<file path="src/rtl/ifetch_pkg.sv">
// ifetch_pkg: shared types and constants for the instruction fetch controller.
//   state_e    - fetch FSM states (REQ / WAIT / HOLD)
//   PC_STEP    - sequential PC increment
//   DEF_ADDR_MASK - default instruction address space mask
//   NOP_INST   - bubble instruction for the decode side
//   mask_pc()  - applies an address mask to a PC value
package ifetch_pkg;

    typedef enum logic [1:0] {
        S_REQ  = 2'd0,
        S_WAIT = 2'd1,
        S_HOLD = 2'd2
    } state_e;

    localparam logic [31:0] PC_STEP       = 32'd4;
    localparam logic [31:0] DEF_ADDR_MASK = 32'h0000_FFFF;
    localparam logic [31:0] NOP_INST      = 32'h0000_0013;

    function automatic logic [31:0] mask_pc(input logic [31:0] pc, input logic [31:0] mask);
        return pc & mask;
    endfunction

endpackage

</file>
<file path="src/rtl/ifetch_pc_reg.sv">
// ifetch_pc_reg: masked fetch PC register.
//   clk, rst_n : clock, async active-low reset (loads RESET_PC & ADDR_MASK)
//   load       : load load_pc (redirect), takes priority over inc
//   load_pc    : redirect target (masked on load)
//   inc        : advance by PC_STEP with wrap under ADDR_MASK
//   pc         : current fetch PC, always within ADDR_MASK
module ifetch_pc_reg
    import ifetch_pkg::*;
#(
    parameter logic [31:0] RESET_PC  = 32'h0000_0000,
    parameter logic [31:0] ADDR_MASK = DEF_ADDR_MASK
) (
    input  logic        clk,
    input  logic        rst_n,
    input  logic        load,
    input  logic [31:0] load_pc,
    input  logic        inc,
    output logic [31:0] pc
);

    always_ff @(posedge clk or negedge rst_n) begin
        if (!rst_n)
            pc <= mask_pc(RESET_PC, ADDR_MASK);
        else if (load)
            pc <= mask_pc(load_pc, ADDR_MASK);
        else if (inc)
            pc <= mask_pc(pc + PC_STEP, ADDR_MASK);
    end

endmodule

</file>
<file path="src/rtl/ifetch_ctrl.sv">
// ifetch_ctrl: instruction fetch controller.
//   clk, rst_n      : clock, async active-low reset
//   redirect_valid/pc : taken branch/jalr target, accepted in any state
//   imem_req_*      : single-outstanding fetch request (valid/ready, addr)
//   imem_rsp_*      : fetch response (valid only while a request is outstanding)
//   inst_*          : fetched instruction + PC towards decode (valid/ready)
// Flow is REQ -> WAIT -> HOLD -> REQ. A redirect while a request is in flight
// marks its response to be dropped so stale instructions never reach decode.
module ifetch_ctrl
    import ifetch_pkg::*;
#(
    parameter logic [31:0] RESET_PC  = 32'h0000_0000,
    parameter logic [31:0] ADDR_MASK = DEF_ADDR_MASK
) (
    input  logic        clk,
    input  logic        rst_n,
    input  logic        redirect_valid,
    input  logic [31:0] redirect_pc,
    output logic        imem_req_valid,
    input  logic        imem_req_ready,
    output logic [31:0] imem_req_addr,
    input  logic        imem_rsp_valid,
    input  logic [31:0] imem_rsp_data,
    output logic        inst_valid,
    input  logic        inst_ready,
    output logic [31:0] inst_data,
    output logic [31:0] inst_pc
);

    localparam logic [1:0] ST_REQ  = S_REQ;
    localparam logic [1:0] ST_WAIT = S_WAIT;
    localparam logic [1:0] ST_HOLD = S_HOLD;

    logic [1:0]  state;
    logic        drop;
    logic        run;      // holds off the first request until one clock after reset release
    logic [31:0] fetch_pc;
    logic        req_fire;
    logic        consume;

    assign imem_req_valid = run && (state == ST_REQ);
    assign imem_req_addr  = fetch_pc;
    assign inst_valid     = (state == ST_HOLD);
    assign req_fire       = imem_req_valid && imem_req_ready;
    assign consume        = inst_valid && inst_ready;

    // Redirect always wins over the sequential step, even when decode
    // consumes the held instruction in the same cycle.
    ifetch_pc_reg #(
        .RESET_PC  (RESET_PC),
        .ADDR_MASK (ADDR_MASK)
    ) u_pc (
        .clk     (clk),
        .rst_n   (rst_n),
        .load    (redirect_valid),
        .load_pc (redirect_pc),
        .inc     (consume && !redirect_valid),
        .pc      (fetch_pc)
    );

    always_ff @(posedge clk or negedge rst_n) begin
        if (!rst_n) begin
            state     <= ST_REQ;
            drop      <= 1'b0;
            run       <= 1'b0;
            inst_data <= 32'h0;
            inst_pc   <= 32'h0;
        end else begin
            run <= 1'b1;
            case (state)
                ST_REQ: begin
                    if (req_fire) begin
                        state <= ST_WAIT;
                        // address just issued is already stale
                        drop  <= redirect_valid;
                    end
                end
                ST_WAIT: begin
                    if (imem_rsp_valid) begin
                        if (drop || redirect_valid) begin
                            state <= ST_REQ;
                            drop  <= 1'b0;
                        end else begin
                            inst_data <= imem_rsp_data;
                            inst_pc   <= fetch_pc;
                            state     <= ST_HOLD;
                        end
                    end else if (redirect_valid) begin
                        drop <= 1'b1;
                    end
                end
                ST_HOLD: begin
                    if (redirect_valid || inst_ready)
                        state <= ST_REQ;
                end
                default: state <= ST_REQ;
            endcase
        end
    end

endmodule

</file>
<file path="config.mk">
export PLATFORM = ihp-sg13g2
export DESIGN_NAME = ifetch_ctrl
export DESIGN_NICKNAME = d
export VERILOG_FILES = /design/src/rtl/ifetch_pkg.sv /design/src/rtl/ifetch_pc_reg.sv /design/src/rtl/ifetch_ctrl.sv
export SDC_FILE = /design/constraint.sdc
export NUM_CORES = 1
export LEC_CHECK = 0
export BUFFER_PORTS_ARGS = -buffer_cell sg13g2_buf_2
export CAP_MARGIN = 5
export CORE_ASPECT_RATIO = 0.8
export CORE_MARGIN = 17
export CORE_UTILIZATION = 25
export CTS_CLUSTER_SIZE = 6
export DETAILED_ROUTE_END_ITERATION = 7
export PLACE_DENSITY = 0.59
export SLEW_MARGIN = 20
export SYNTH_ARGS = -nofsm -noshare
export SYNTH_HDL_FRONTEND = slang
export SYNTH_HIERARCHICAL = 1
export SYNTH_SLANG_ARGS = --single-unit
</file>
<file path="constraint.sdc">
create_clock -name clk -period 1.2 [get_ports clk]
set_input_delay 0.24 -clock clk [delete_from_list [all_inputs] [get_ports clk]]
set_output_delay 0.24 -clock clk [all_outputs]
set_load 0.01 [all_outputs]
</file>
After elaboration in Yosys (flattened, before gate mapping)
Index checks and enable logic that the tools add are counted.
Cells by class
  bitwise logic cells: 1
  muxes and demuxes: 12
  reductions and logical operators: 13
  add/subtract/negate cells: 1
  equality and inequality tests: 7
Operators with widths (count)
  two-way mux 32 bit: 2
  adder 16 x 3 -> 16 bit (second input constant): 1
  two-way mux 2 bit: 4
  inequality test 3 bit (second input constant): 2
  case mux 2 bit (3 select lines): 1
  AND reduction 3 bit: 2
  logical AND 1 bit: 4
  two-way mux 1 bit: 4
  inequality test 2 bit (second input constant): 2
  AND reduction 4 bit: 1
  nonzero test 2 bit: 2
  equality test 2 x 1 -> 1 bit (second input constant): 1
  equality test 2 bit (second input constant): 1
  zero test 2 bit: 1
  logical OR 1 bit: 2
  inequality test 2 x 1 -> 1 bit (second input constant): 1
  case mux 1 bit (2 select lines): 1
  zero test 1 bit: 1
  inverter 1 bit: 1
Storage, ports and cells
  output and inout port bits: 98
  bits in registers: 100

Depth between registers and ports, before layout
Gate-level depths: netlist of run 1.
  word-level depth: 5
  depth in mapped cells: 8
  mapped depth without buffers: 7

Cells and area by module
Netlist of run 1, hierarchy kept.
Modules (own cells, without submodules)
  ifetch_ctrl: instances 1, seq. area each 3331.2 um^2, area each 4842.6 um^2, cells each 160
  ifetch_pc_reg: instances 1, seq. area each 783.8 um^2, area each 1645.7 um^2, cells each 102

Worst setup path after synthesis of run 1
OpenSTA, ideal clock, no wires.
  path type: reg2reg
  from: reg state[1]
  to: reg u_pc.pc[13]
  cell stages (with the launch flop): 9
  clock period less this slack: 1.392 ns
  data required time: 1.083 ns
  slack: -0.192 ns
  arrival: 1.275 ns
  path through: dfrbpq_1 > nor2b_1 > nor2b_1 > and2_1 > nand4_1 > buf_4 > nor4_2 > xor2_1 > mux2_1
Between the ends
  cells in the longest elaborated chain, start to end: 4
Ends and longest elaborated chain
  start, declared: RTL line ifetch_ctrl.sv:34  | logic [1:0] state;
  start signal, assigned: RTL line ifetch_ctrl.sv:63  | state <= ST_REQ;
  start signal, assigned: RTL line ifetch_ctrl.sv:73  | state <= ST_WAIT;
  start signal, assigned: RTL line ifetch_ctrl.sv:81  | state <= ST_REQ;
  equality test 2 bit: RTL line ifetch_ctrl.sv:43  | assign inst_valid = (state == ST_HOLD);
  net inst_valid: RTL line ifetch_ctrl.sv:24  | output logic inst_valid,
  logical AND 1 bit: RTL line ifetch_ctrl.sv:45  | assign consume = inst_valid && inst_ready;
  logical AND 1 bit: RTL line ifetch_ctrl.sv:57  | .inc (consume && !redirect_valid),
  nonzero test 2 bit (no source line)
  end signal, assigned: RTL line ifetch_pc_reg.sv:23  | pc <= mask_pc(RESET_PC, ADDR_MASK);
  end signal, assigned: RTL line ifetch_pc_reg.sv:25  | pc <= mask_pc(load_pc, ADDR_MASK);
  end signal, assigned: RTL line ifetch_pc_reg.sv:27  | pc <= mask_pc(pc + PC_STEP, ADDR_MASK);
  end, declared: RTL line ifetch_pc_reg.sv:18  | output logic [31:0] pc
The timed path passes the listed nets, and every way through them passes these cells.
A chain may end at the register's enable or synchronous reset.

Worst setup path in the final report of run 1
  from: reg state[1]
  to: reg u_pc.pc[11]
Between the ends
  cells in the longest elaborated chain, start to end: 4
Ends and longest elaborated chain (RTL line)
  equality test 2 bit: ifetch_ctrl.sv:43
  logical AND 1 bit: ifetch_ctrl.sv:45
  logical AND 1 bit: ifetch_ctrl.sv:57
  nonzero test 2 bit (no source line)
Every way passes these cells.

==> results.ini, run 1 <==
[synth]
yosysWarningCount = 4
synth.top_cell.area_share_pct = 63.4
synth-main-ff-cell = dfrbpq_1
ys_seq_area_share_pct = 63.4
netlist_area_mm2 = 0.00649
simple_gate_share_of_the_synthesized_area_pct = 6.26
synth-compound-area-share_pct = 2.49
synth_cell_type_count = 26
synthMuxAreaShare_pct = 19.3
synth_xor_xnor_area_share_pct = 3.13
synth_comb_area_leader = multiplexers
synth_largest_area_cell = dfrbpq_1
synthMostInstantiatedCell = dfrbpq_1
yosys-top-cells-count = dfrbpq_1, mux2_1, buf_1
post_synth_inst_count = 262
ys_ff_latch = 84
top_cells_by_area_in_the_synthesized_netlist = dfrbpq_1, mux2_1, xnor2_1, buf_8, buf_1
post_synth.cell_area_avg_um2 = 24.8

[route]
route.detailed.drc = 0
drt-total-wl_um = 14100
vias_per_cell = 5.34
vias = 2453
drtIter0Drc = 82
drt-wirelength-per-cell_um = 30.7
first_pass_iters = 4
route.antenna.remaining_nets = 0

[clocking]
clkLatencyLatePin_ns = 0.30
maximum_number_of_buffers_from_clock_root_to_sink = 2
clkSinkCount = 84
tritoncts = built
worst_setup_hold_path_clk_slew_ns = 0.03
cts_root_buffer = buf_8
number_of_h_tree_branching_levels = 4
numCtsBuffers = 17

[layout]
final-instance-count-excl-fill = 459
flow.area_growth_from_synthesis_pct = 38.1
final-seq-area_mm2 = 0.00412
final_area_mm2 = 0.00896
multi_input_comb_area_mm2 = 0.00208
num-nets-final = 519
fillerInstances = 1557
layout-drive-gt1-share_pct = 41.8
diodes = 0

[worst_setup_path]
timing.critical_path.max_delay_family = simple AND/OR/NAND/NOR gates
critical-path-top-cell-by-count = nor2b_2
timing.critical_path.cells = nor2b_2 -> nor2b_2 -> and2_2 -> nand4_1 -> buf_4 -> buf_8 -> nor4_2 -> xnor2_1 -> o21ai_1
critPathCaptureType = register
worstPathBufferInverterCount = 2
worstPathMaxFanout = 8
timing.setup.critical_path_class = register to register
critPathMaxStageDelay_ns = 0.18
slowest_stage = dfrbpq_2
timing.critical_path.required_ns = 1.37
cp.arrival_ns = 1.44
worstSetupStartpointType = register

[timing]
hold_slack_ns = 0.105
fin_setup_tns_ns = -0.322
hold_viol_final = 0
fmaxAchievable_mhz = 791
max_slew.worst_pin.slew_ns = 0.341
final_max_slew_viol_count = 0
timing.clock.skew_ns = 0.0115
setup-violations-final = 9
maxSlewHeadroom_pct = 86.4
final_critical_delay_including_setup_and_external_delays_ns = 1.26
rsz0062_at_grt = yes
final_critical_path_setup_slack_ns = -0.0649
max_fanout_violation_count = 1
post-route-period-util_pct = 105

[placed_design]
dpl-instance-area_mm2 = 0.00804
dp_cells = 424
port_buf_inserts = 135
dp_hpwl_um = 11100
gp_congestion = 0.535

[floorplan]
std_cell_rows = 37
fp.dieArea_mm2 = 0.0381
fp.dieW_um = 214
top_level_i_o_count = 168
fp.dieH_um = 178
taps = 0
fp.coreArea_mm2 = 0.0251
initial_utilization_pct = 25.8

[power_and_ir_drop]
ir_worst_vdd_uv = 9390
p_leak_nw = 1080
power-per-cell-area_mw_per_mm2 = 1190
finalPower_mw = 10.6

[global_route]
antenna_violations_before_repair = 0
grt_first_pass_wirelength_um = 20800
grt_util_all_layers_pct = 5.03
grt_start_max_net_pins = 17
grt_pass1_vias = 2792
grt_overflow = 0

[worst_hold_path]
hp-class = input port to register

[run_status]
status = finished, violations left
violated_checks = max-fanout violations, negative setup slack

[job]
cap_violations = 0

layout make-up:
class	instances	area share, %
sequential	84	45.9
multi-input combinational	143	23.2
clock inverter	12	0.729
tie	17	1.38
timing repair buffer	180	20.0
inverter	6	0.365
clock buffer	17	8.36
state kept, by name, indices dropped and copies added, names as in the netlist:
| register | count |
|---|---|
| inst_data | 32 |
| inst_pc | 32 |
| u_pc/pc | 16 |
| state | 2 |
| drop | 1 |
| run | 1 |
routing by layer:
layer	vias up	global-route usage, %	routed length [um]
Metal1	1320	-	-
Metal2	1123	11.4	7150
Metal3	10	8.99	6920
Metal4	0	0	28
Metal5	-	0	0
report_power, final:
group	total [mW]	internal (mW)	switching, mW
sequential	5.67	5.29	0.373
clock	2.95	2.02	0.926
combinational	2.02	1.17	0.846
worst paths after layout:
kind / start / to / slack, ns / depth (start not counted)
min in group asynchronous: rst_n / inst_pc[9] / 0.21 / 1
setup / recovery: state[1] / u_pc/pc[11] / -0.06 / 9
hold reg to reg: drop / drop / 0.30 / 2
setup reg to reg: state[1] / u_pc/pc[11] / -0.06 / 9
hold / removal: redirect_pc[6] / u_pc/pc[6] / 0.11 / 3
max in group asynchronous: rst_n / inst_pc[5] / 0.67 / 3
through the flow:
step	setup slack, ns	utilization, %
2_1_floorplan	-0.0397	-
3_3_place_gp	-0.0699	32.0
3_5_place_dp	-0.0797	32.0
4_1_cts	-0.0524	35.5
5_1_grt	-0.143	35.7
6_report	-0.0649	35.7
cell families after synthesis:
logic type / Yosys count
flops: 84
mux: 69
simple gates: 43
buf+inv: 33
compound gates: 17
xor+xnor: 14
other cells: 2
timing repair:
item                                    in CTS  in global routing
resized for setup                            4                  5
endpoints found under the setup margin       9                 63
setup buffers                                2                  4
hold buffers                                 0                  0
cloned                                       0                  0
pin swaps                                    8                  3
tightest hold or removal path: stages:
cell	delay [ns]
buf_2	0.06
nand2_1	0.03
o21ai_1	0.04
cell usage in the layout (no fill, tap or decap), drive strengths merged:
master	count
a21o	2
a21oi	2
and2	1
buf	197
dfrbpq	84
inv	18
mux2	69
nand2	18
nand3	3
nand3b	1
nand4	3
nor2	4
nor2b	3
nor3	5
nor4	4
o21ai	13
or2	1
tiehi	1
tielo	16
xnor2	10
xor2	4
Note: power is estimated with default switching activity, not from simulation.
==> inputs of run 2 (changes only) <==
CTS_BUF_LIST = sg13g2_buf_4   (was default)
==> run 2 against run 1 <==
The flow still finishes with violations (max-fanout violations, negative setup slack). Critical path depth unchanged. First-iteration DRC count grew 11%. Register-to-register slack hardly changed. Design area down 4.5%. Sequential share of layout area grew 2.2 points. Clock power down 59%. Clock-buffer cell count is the same. Utilization decreased by 1.6 points.
==> results.ini, run 2 (synthesized netlist as in run 1, its figures left out) <==
[worst_setup_path]
critical-path-top-cell-by-count = nor2b_2
worstSetupStartpointType = register
slowest_stage = dfrbpq_2
cp.depth = 9  ; unchanged
worstPathMaxFanout = 8  ; unchanged
critPathCaptureType = register
cp.arrival_ns = 1.44  ; about the same
critPathMaxStageDelay_ns = 0.19  ; about the same
timing.critical_path.max_delay_family = simple AND/OR/NAND/NOR gates
timing.critical_path.cells = nor2b_2 -> nor2b_2 -> and2_2 -> nand4_1 -> buf_4 -> buf_8 -> nor4_2 -> xnor2_1 -> o21ai_1
worstPathBufferInverterCount = 2  ; unchanged
timing.setup.critical_path_class = register to register
worst_r2r_path_depth = 9  ; unchanged
timing.critical_path.required_ns = 1.38  ; about the same

[global_route]
grt_first_pass_wirelength_um = 20700  ; -0.48%
grt_pass1_vias = 2779  ; -0.47%
grt_util_all_layers_pct = 5.02  ; -0.018 points
grt_overflow = 0  ; unchanged
antenna_violations_before_repair = 0  ; unchanged
grt_start_max_net_pins = 17  ; unchanged

[power_and_ir_drop]
p_leak_nw = 1090  ; +0.81%
power-per-cell-area_mw_per_mm2 = 1040  ; -13%
ir_worst_vdd_uv = 9420  ; +0.27%

[layout]
num-nets-final = 523  ; +0.77%
diodes = 0  ; unchanged
layout-drive-gt1-share_pct = 41.9  ; +0.071 points
biggest_registers_after_layout = inst_data (32), inst_pc (32), u_pc/pc (16)
most-common-layout-cells = buf_2, dfrbpq_1, mux2_1
layout_commonest_cell = buf_2
post-route-util_pct = 34.1  ; -1.6 points
flow.area_growth_from_synthesis_pct = 31.9

[timing]
fmaxAchievable_mhz = 796  ; +0.67%
setup-violations-final = 15  ; +6
final_max_slew_viol_count = 0  ; unchanged
rsz0062_at_grt = yes
maxSlewHeadroom_pct = 85.9  ; -0.50 points
final_critical_delay_including_setup_and_external_delays_ns = 1.26  ; -0.00839 ns
post-route-period-util_pct = 105  ; -0.70 points
max_slew.worst_pin.slew_ns = 0.353  ; +0.0125 ns
hold_slack_ns = 0.0954  ; -0.00996 ns
timing.clock.skew_ns = 0.00738  ; -0.00410 ns
hold_viol_final = 0  ; unchanged
max_fanout_violation_count = 1  ; unchanged
final_critical_path_setup_slack_ns = -0.0565  ; +0.00839 ns

[clocking]
number_of_h_tree_branching_levels = 4  ; unchanged
numCtsBuffers = 17  ; unchanged
maximum_number_of_buffers_from_clock_root_to_sink = 2  ; unchanged
clkSinkCount = 84  ; unchanged
worst_setup_hold_path_clk_slew_ns = 0.05  ; +0.02 ns
clkLatencyLatePin_ns = 0.30  ; about the same
tritoncts = built
cts_root_buffer = buf_4
cts-hold-fix-buffers = 0  ; unchanged

[floorplan]
initial_utilization_pct = 25.8  ; unchanged
fp.dieArea_mm2 = 0.0381  ; unchanged
std_cell_rows = 37  ; unchanged
fp.dieH_um = 178  ; unchanged
top_level_i_o_count = 168  ; unchanged
fp.dieW_um = 214  ; unchanged
taps = 0  ; unchanged
fp.coreArea_mm2 = 0.0251  ; unchanged

[route]
metal3_wirelength_um = 6920  ; unchanged
vias_per_cell = 5.37  ; +0.47%
first_pass_iters = 4  ; unchanged
vias = 2486  ; +1.3%
route.detailed.drc = 0  ; unchanged
route.antenna.remaining_nets = 0  ; unchanged
wl_metal4_um = 28  ; unchanged
top_layer = Metal4
route.layer.metal2.wl_um = 7110  ; -0.53%
drt-total-wl_um = 14100  ; -0.27%
drt-wirelength-per-cell_um = 30.4  ; -1.1%
drtIter0Drc = 91  ; +11%

[placed_design]
gp_congestion = 0.535  ; unchanged
port_buf_inserts = 135  ; unchanged
dp_hpwl_um = 11100  ; unchanged

[run_status]
violated_checks = max-fanout violations, negative setup slack
status = finished, violations left

[job]
cap_violations = 0  ; unchanged

[worst_hold_path]
whs_path_depth = 3  ; unchanged
hp-class = input port to register

-- run 2: cell count changes in the layout (fill, tap and decap cells not counted) --
cell      change
buf_8         -1
buf_1         +2
buf_16       -14
nor2_1        +1
dfrbpq_1      -1
nor2_2        -1
dfrbpq_2      +1
buf_4        +17
-- run 2: layer usage --
metal | track usage, % | up-vias
Metal1 | - | 1330
Metal2 | 11.3 | 1147
Metal3 | 8.97 | 9
Metal4 | 0 | 0
Metal5 | 0 | -
-- run 2: tightest hold or removal path, delay by kind of cell --
| kind | cells | cell delay [ns] |
|---|---|---|
| and+or+nand+nor | 1 | 0.03 |
| AOI/OAI and AO/OA | 1 | 0.04 |
| buffers and inverters | 1 | 0.06 |
-- run 2: cell type report --
type / instances / area [um^2]
Clock buffer: 17 / 247
Tie cell: 17 / 123
Sequential cell: 84 / 4120
Clock inverter: 12 / 65.3
Multi-Input combinational cell: 143 / 2070
Fill cell: 1600 / 16500
Timing Repair Buffer: 184 / 1900
Inverter: 6 / 32.7
-- run 2: path summary, 6_finish.rpt --
check	start	to	slack, ns
worst max-delay path	state[1]	u_pc/pc[11]	-0.06
worst min-delay path	redirect_pc[6]	u_pc/pc[6]	0.1
worst max register to register	state[1]	u_pc/pc[11]	-0.06
worst min register to register	drop	drop	0.30
max in group asynchronous	rst_n	inst_data[29]	0.67
min in group asynchronous	rst_n	inst_pc[9]	0.20
-- run 2: stage by stage --
step	setup TNS (ns)	area, um^2	total power [mW]	setup slack (ns)	std cells
finish	-0.283	8560	8.89	-0.0565	463
floorplan	-0.0907	6610	6.55	-0.0397	277
detailed placement	-0.410	8040	7.74	-0.0797	424
global placement	-0.326	8040	7.70	-0.0699	424
global route	-3.23	8560	9.32	-0.105	463
CTS	-0.332	8400	8.98	-0.0607	455
-- run 2: power breakdown --
part	switching (mW)	internal, mW
combinational	0.850	1.19
clock	0.660	0.547
sequential	0.370	5.28
-- run 2: repair_timing --
action	in CTS	in global routing
setup buffers	2	8
gates resized for setup	4	13
pin swaps	9	4
setup endpoints to repair	9	62
==> inputs of run 3 (changes only) <==
ABC_AREA = 1   (was default)
CORE_MARGIN = 22   (was 17)
==> run 3 against run 2 <==
The run still ends with max-fanout violations, negative setup slack unresolved. Non-clock buffer count up 3. Synthesized area rose by 1.9%. Combinational power grew 15%. Clock-buffer cell count unchanged. Sequential cell count unchanged. Total power up 4.1%. Sequential share of layout area grew 0.88 points. Design area fell by 1.6%. Global-route usage down 0.18 points. Via count is 5.3% higher. Fmax fell by 2.2%.
==> results.ini, run 3 <==
[placed_design]
port_buf_inserts = 135  ; unchanged
dpl-instance-area_mm2 = 0.00804  ; about the same
gp_congestion = 0.554  ; +3.4%
dp_hpwl_um = 12300  ; +10%

[worst_setup_path]
worst_r2r_endpoint = u_pc/pc[13]
critPathCaptureType = register
timing.setup.critical_path_class = register to register
worst_r2r_path_depth = 10  ; +1
r2r_start = u_pc/pc[3]
reg_to_reg_slack_setup_ns = -0.08  ; -0.03 ns
critPathMaxStageDelay_ns = 0.20  ; about the same
worstPathMaxFanout = 3  ; -5
timing.critical_path.cells = nand2_2 -> nor3_2 -> nand3_1 -> nor3_2 -> nand3_1 -> buf_1 -> buf_1 -> nor2_2 -> xnor2_1 -> o21ai_1
cp.arrival_ns = 1.45  ; about the same
slowest_stage = dfrbpq_2
worstSetupStartpointType = register
timing.critical_path.required_ns = 1.36  ; -0.02 ns

[route]
vias_per_cell = 5.42  ; +0.99%
drt-wirelength-per-cell_um = 31.5  ; +3.7%
route.layer.metal2.wl_um = 8380  ; +18%
drt-total-wl_um = 15200  ; +8.2%
metal3_wirelength_um = 6750  ; -2.4%
wl_metal4_um = 73  ; +160%
route.detailed.drc = 0  ; unchanged
route.antenna.remaining_nets = 0  ; unchanged
vias = 2619  ; +5.3%
drtIter0Drc = 90  ; -1.1%
first_pass_iters = 4  ; unchanged

[global_route]
grt_pass1_vias = 2999  ; +7.9%
grt_util_all_layers_pct = 4.84  ; -0.18 points
antenna_violations_before_repair = 0  ; unchanged
grt_first_pass_wirelength_um = 22500  ; +8.5%
grt_overflow = 0  ; unchanged
use_metal2_pct = 11.8  ; +0.53 points
grt.metal3_usage_pct = 7.94  ; -1.0 points
metal4_track_demand_over_resource_in_global_routing_pct = 0  ; unchanged
grt-busiest-layer = Metal2
grt_start_max_net_pins = 17  ; unchanged

[synth]
synthMostInstantiatedCell = dfrbpq_1
post_synth.cell_area_avg_um2 = 23.7  ; -4.3%
synth-main-ff-cell = dfrbpq_1
synth.top_cell.area_share_pct = 62.2  ; -1.2 points
yosysWarningCount = 4  ; unchanged
ys_ff_latch = 84  ; unchanged
yosys-top-cells-count = dfrbpq_1, mux2_1, buf_1
netlist_area_mm2 = 0.00661  ; +1.9%
post_synth_inst_count = 279  ; +6.5%
ys_seq_area_share_pct = 62.2  ; -1.2 points
top_cells_by_area_in_the_synthesized_netlist = dfrbpq_1, mux2_1, buf_16, a22oi_1, buf_1
synth_cell_type_count = 26  ; unchanged
synth_largest_area_cell = dfrbpq_1

[floorplan]
top_level_i_o_count = 168  ; unchanged
taps = 0  ; unchanged
fp.coreArea_mm2 = 0.0261  ; +3.8%
initial_utilization_pct = 25.4  ; -0.47 points
std_cell_rows = 38  ; +2.7%
fp.dieArea_mm2 = 0.0428  ; +12%
fp.dieW_um = 226  ; +5.5%
fp.dieH_um = 189  ; +6.4%

[clocking]
numCtsBuffers = 17  ; unchanged
tritoncts = built
clkSinkCount = 84  ; unchanged
cts_root_buffer = buf_4
clkLatencyLatePin_ns = 0.30  ; about the same
number_of_h_tree_branching_levels = 4  ; unchanged
worst_setup_hold_path_clk_slew_ns = 0.05  ; about the same
maximum_number_of_buffers_from_clock_root_to_sink = 2  ; unchanged

[layout]
flow.area_growth_from_synthesis_pct = 27.4
multi_input_comb_area_mm2 = 0.00204  ; -1.4%
layout-drive-gt1-share_pct = 40.4  ; -1.5 points
post-route-util_pct = 32.3  ; -1.8 points
final_area_mm2 = 0.00842  ; -1.6%
diodes = 0  ; unchanged
final-seq-area_mm2 = 0.00413  ; +0.18%
layout_commonest_cell = buf_2
most-common-layout-cells = buf_2, dfrbpq_1, mux2_1
biggest_registers_after_layout = inst_data (32), inst_pc (32), u_pc/pc (16)
num-nets-final = 543  ; +3.8%
fillerInstances = 1677  ; +4.8%

[job]
cap_violations = 0  ; unchanged

[timing]
post-route-period-util_pct = 107  ; +2.4 points
max_fanout_violation_count = 1  ; unchanged
maxSlewHeadroom_pct = 91.0  ; +5.1 points
timing.clock.skew_ns = 0.0105  ; +0.00311 ns
hold_viol_final = 0  ; unchanged
final_critical_delay_including_setup_and_external_delays_ns = 1.28  ; +0.0285 ns
setup-violations-final = 3  ; -12
final_max_slew_viol_count = 0  ; unchanged
fmaxAchievable_mhz = 778  ; -2.2%
rsz0062_at_grt = yes
max_slew.worst_pin.slew_ns = 0.227  ; -0.127 ns
final_critical_path_setup_slack_ns = -0.0850  ; -0.0285 ns

[power_and_ir_drop]
power-per-cell-area_mw_per_mm2 = 1100  ; +5.8%
ir_worst_vdd_uv = 9810  ; +4.2%
finalPower_mw = 9.26  ; +4.1%
p_leak_nw = 1160  ; +6.1%

[worst_hold_path]
whs_path_depth = 2  ; -1
hp-class = input port to register
whs_endpoint = inst_data[4]
hold_start = imem_rsp_data[4]

[run_status]
status = finished, violations left
violated_checks = max-fanout violations, negative setup slack

run 3: cell types whose count changed in the layout (fill, tap and decap cells not counted), moves of 6 or more:
cell,delta
buf_1,+8
nand3_1,+6
nor2_1,+8
nand2_1,-6
a22oi_1,+13
buf_8,-9
run 3: cell type report:
| cell class | instances | area share (%) |
|---|---|---|
| clock buffers | 17 | 2.93 |
| clock inverters | 12 | 0.776 |
| inverters | 14 | 0.991 |
| multi-input cells | 152 | 24.3 |
| flip-flops and latches | 84 | 49.0 |
| tie cells | 17 | 1.47 |
| repair buffers | 187 | 20.6 |
run 3: repair_timing:
item | in CTS | in global routing
pin swaps | 0 | 2
setup buffers | 1 | 4
endpoints found under the setup margin | 2 | 32
gates resized for setup | 1 | 7
hold buffers | 0 | 0
run 3: critical path: cells and delay by family, from the launching register on:
kind / cells / cell delay [ns]
AO/OA/AOI/OAI: 1 / 0.10
XOR/XNOR: 1 / 0.07
buffers and inverters: 2 / 0.17
flip-flops: 1 / 0.20
AND/OR/NAND/NOR: 6 / 0.61
run 3: stage by stage:
step | worst slack (ns) | hold WS (ns) | setup TNS (ns) | instances
2_1_floorplan | -0.151 | 0.266 | -0.390 | 294
3_3_place_gp | 0.000537 | 0.284 | 0 | 449
3_5_place_dp | -0.0329 | 0.291 | -0.0329 | 449
4_1_cts | -0.0322 | 0.102 | -0.0529 | 479
5_1_grt | -0.160 | 0.0683 | -0.483 | 483
6_report | -0.0850 | 0.130 | -0.199 | 483
run 3: worst max path at each step:
stage,from,end,slack (ns),cells after the start
3_5_place_dp,u_pc/pc[5],u_pc/pc[15],-0.03,10
5_1_grt,u_pc/pc[3],u_pc/pc[13],-0.16,10
3_3_place_gp,u_pc/pc[5],u_pc/pc[15],0.0005,10
4_1_cts,u_pc/pc[3],u_pc/pc[15],-0.03,10
2_1_floorplan,u_pc/pc[3],u_pc/pc[15],-0.15,10
6_report,u_pc/pc[3],u_pc/pc[13],-0.08,10
run 3: per-layer routing:
layer,up-vias,share of wire [%]
Metal5,-,0
Metal1,1402,-
Metal4,0,0.48
Metal2,1197,55
Metal3,20,44
run 3: cells by family after synthesis:
group           Yosys count  synth area share [%]
flops                    84                  62.2
mux                      66                  18.1
simple gates             50                  6.72
buf+inv                  41                  6.92
xor+xnor                  6                  1.32
compound gates           30                  4.47
other cells               2                 0.220
run 3: where the power goes:
part,switching [mW],internal (mW)
Sequential,0.385,5.33
Combinational,1.01,1.32
Clock,0.658,0.547
Total,2.06,7.20
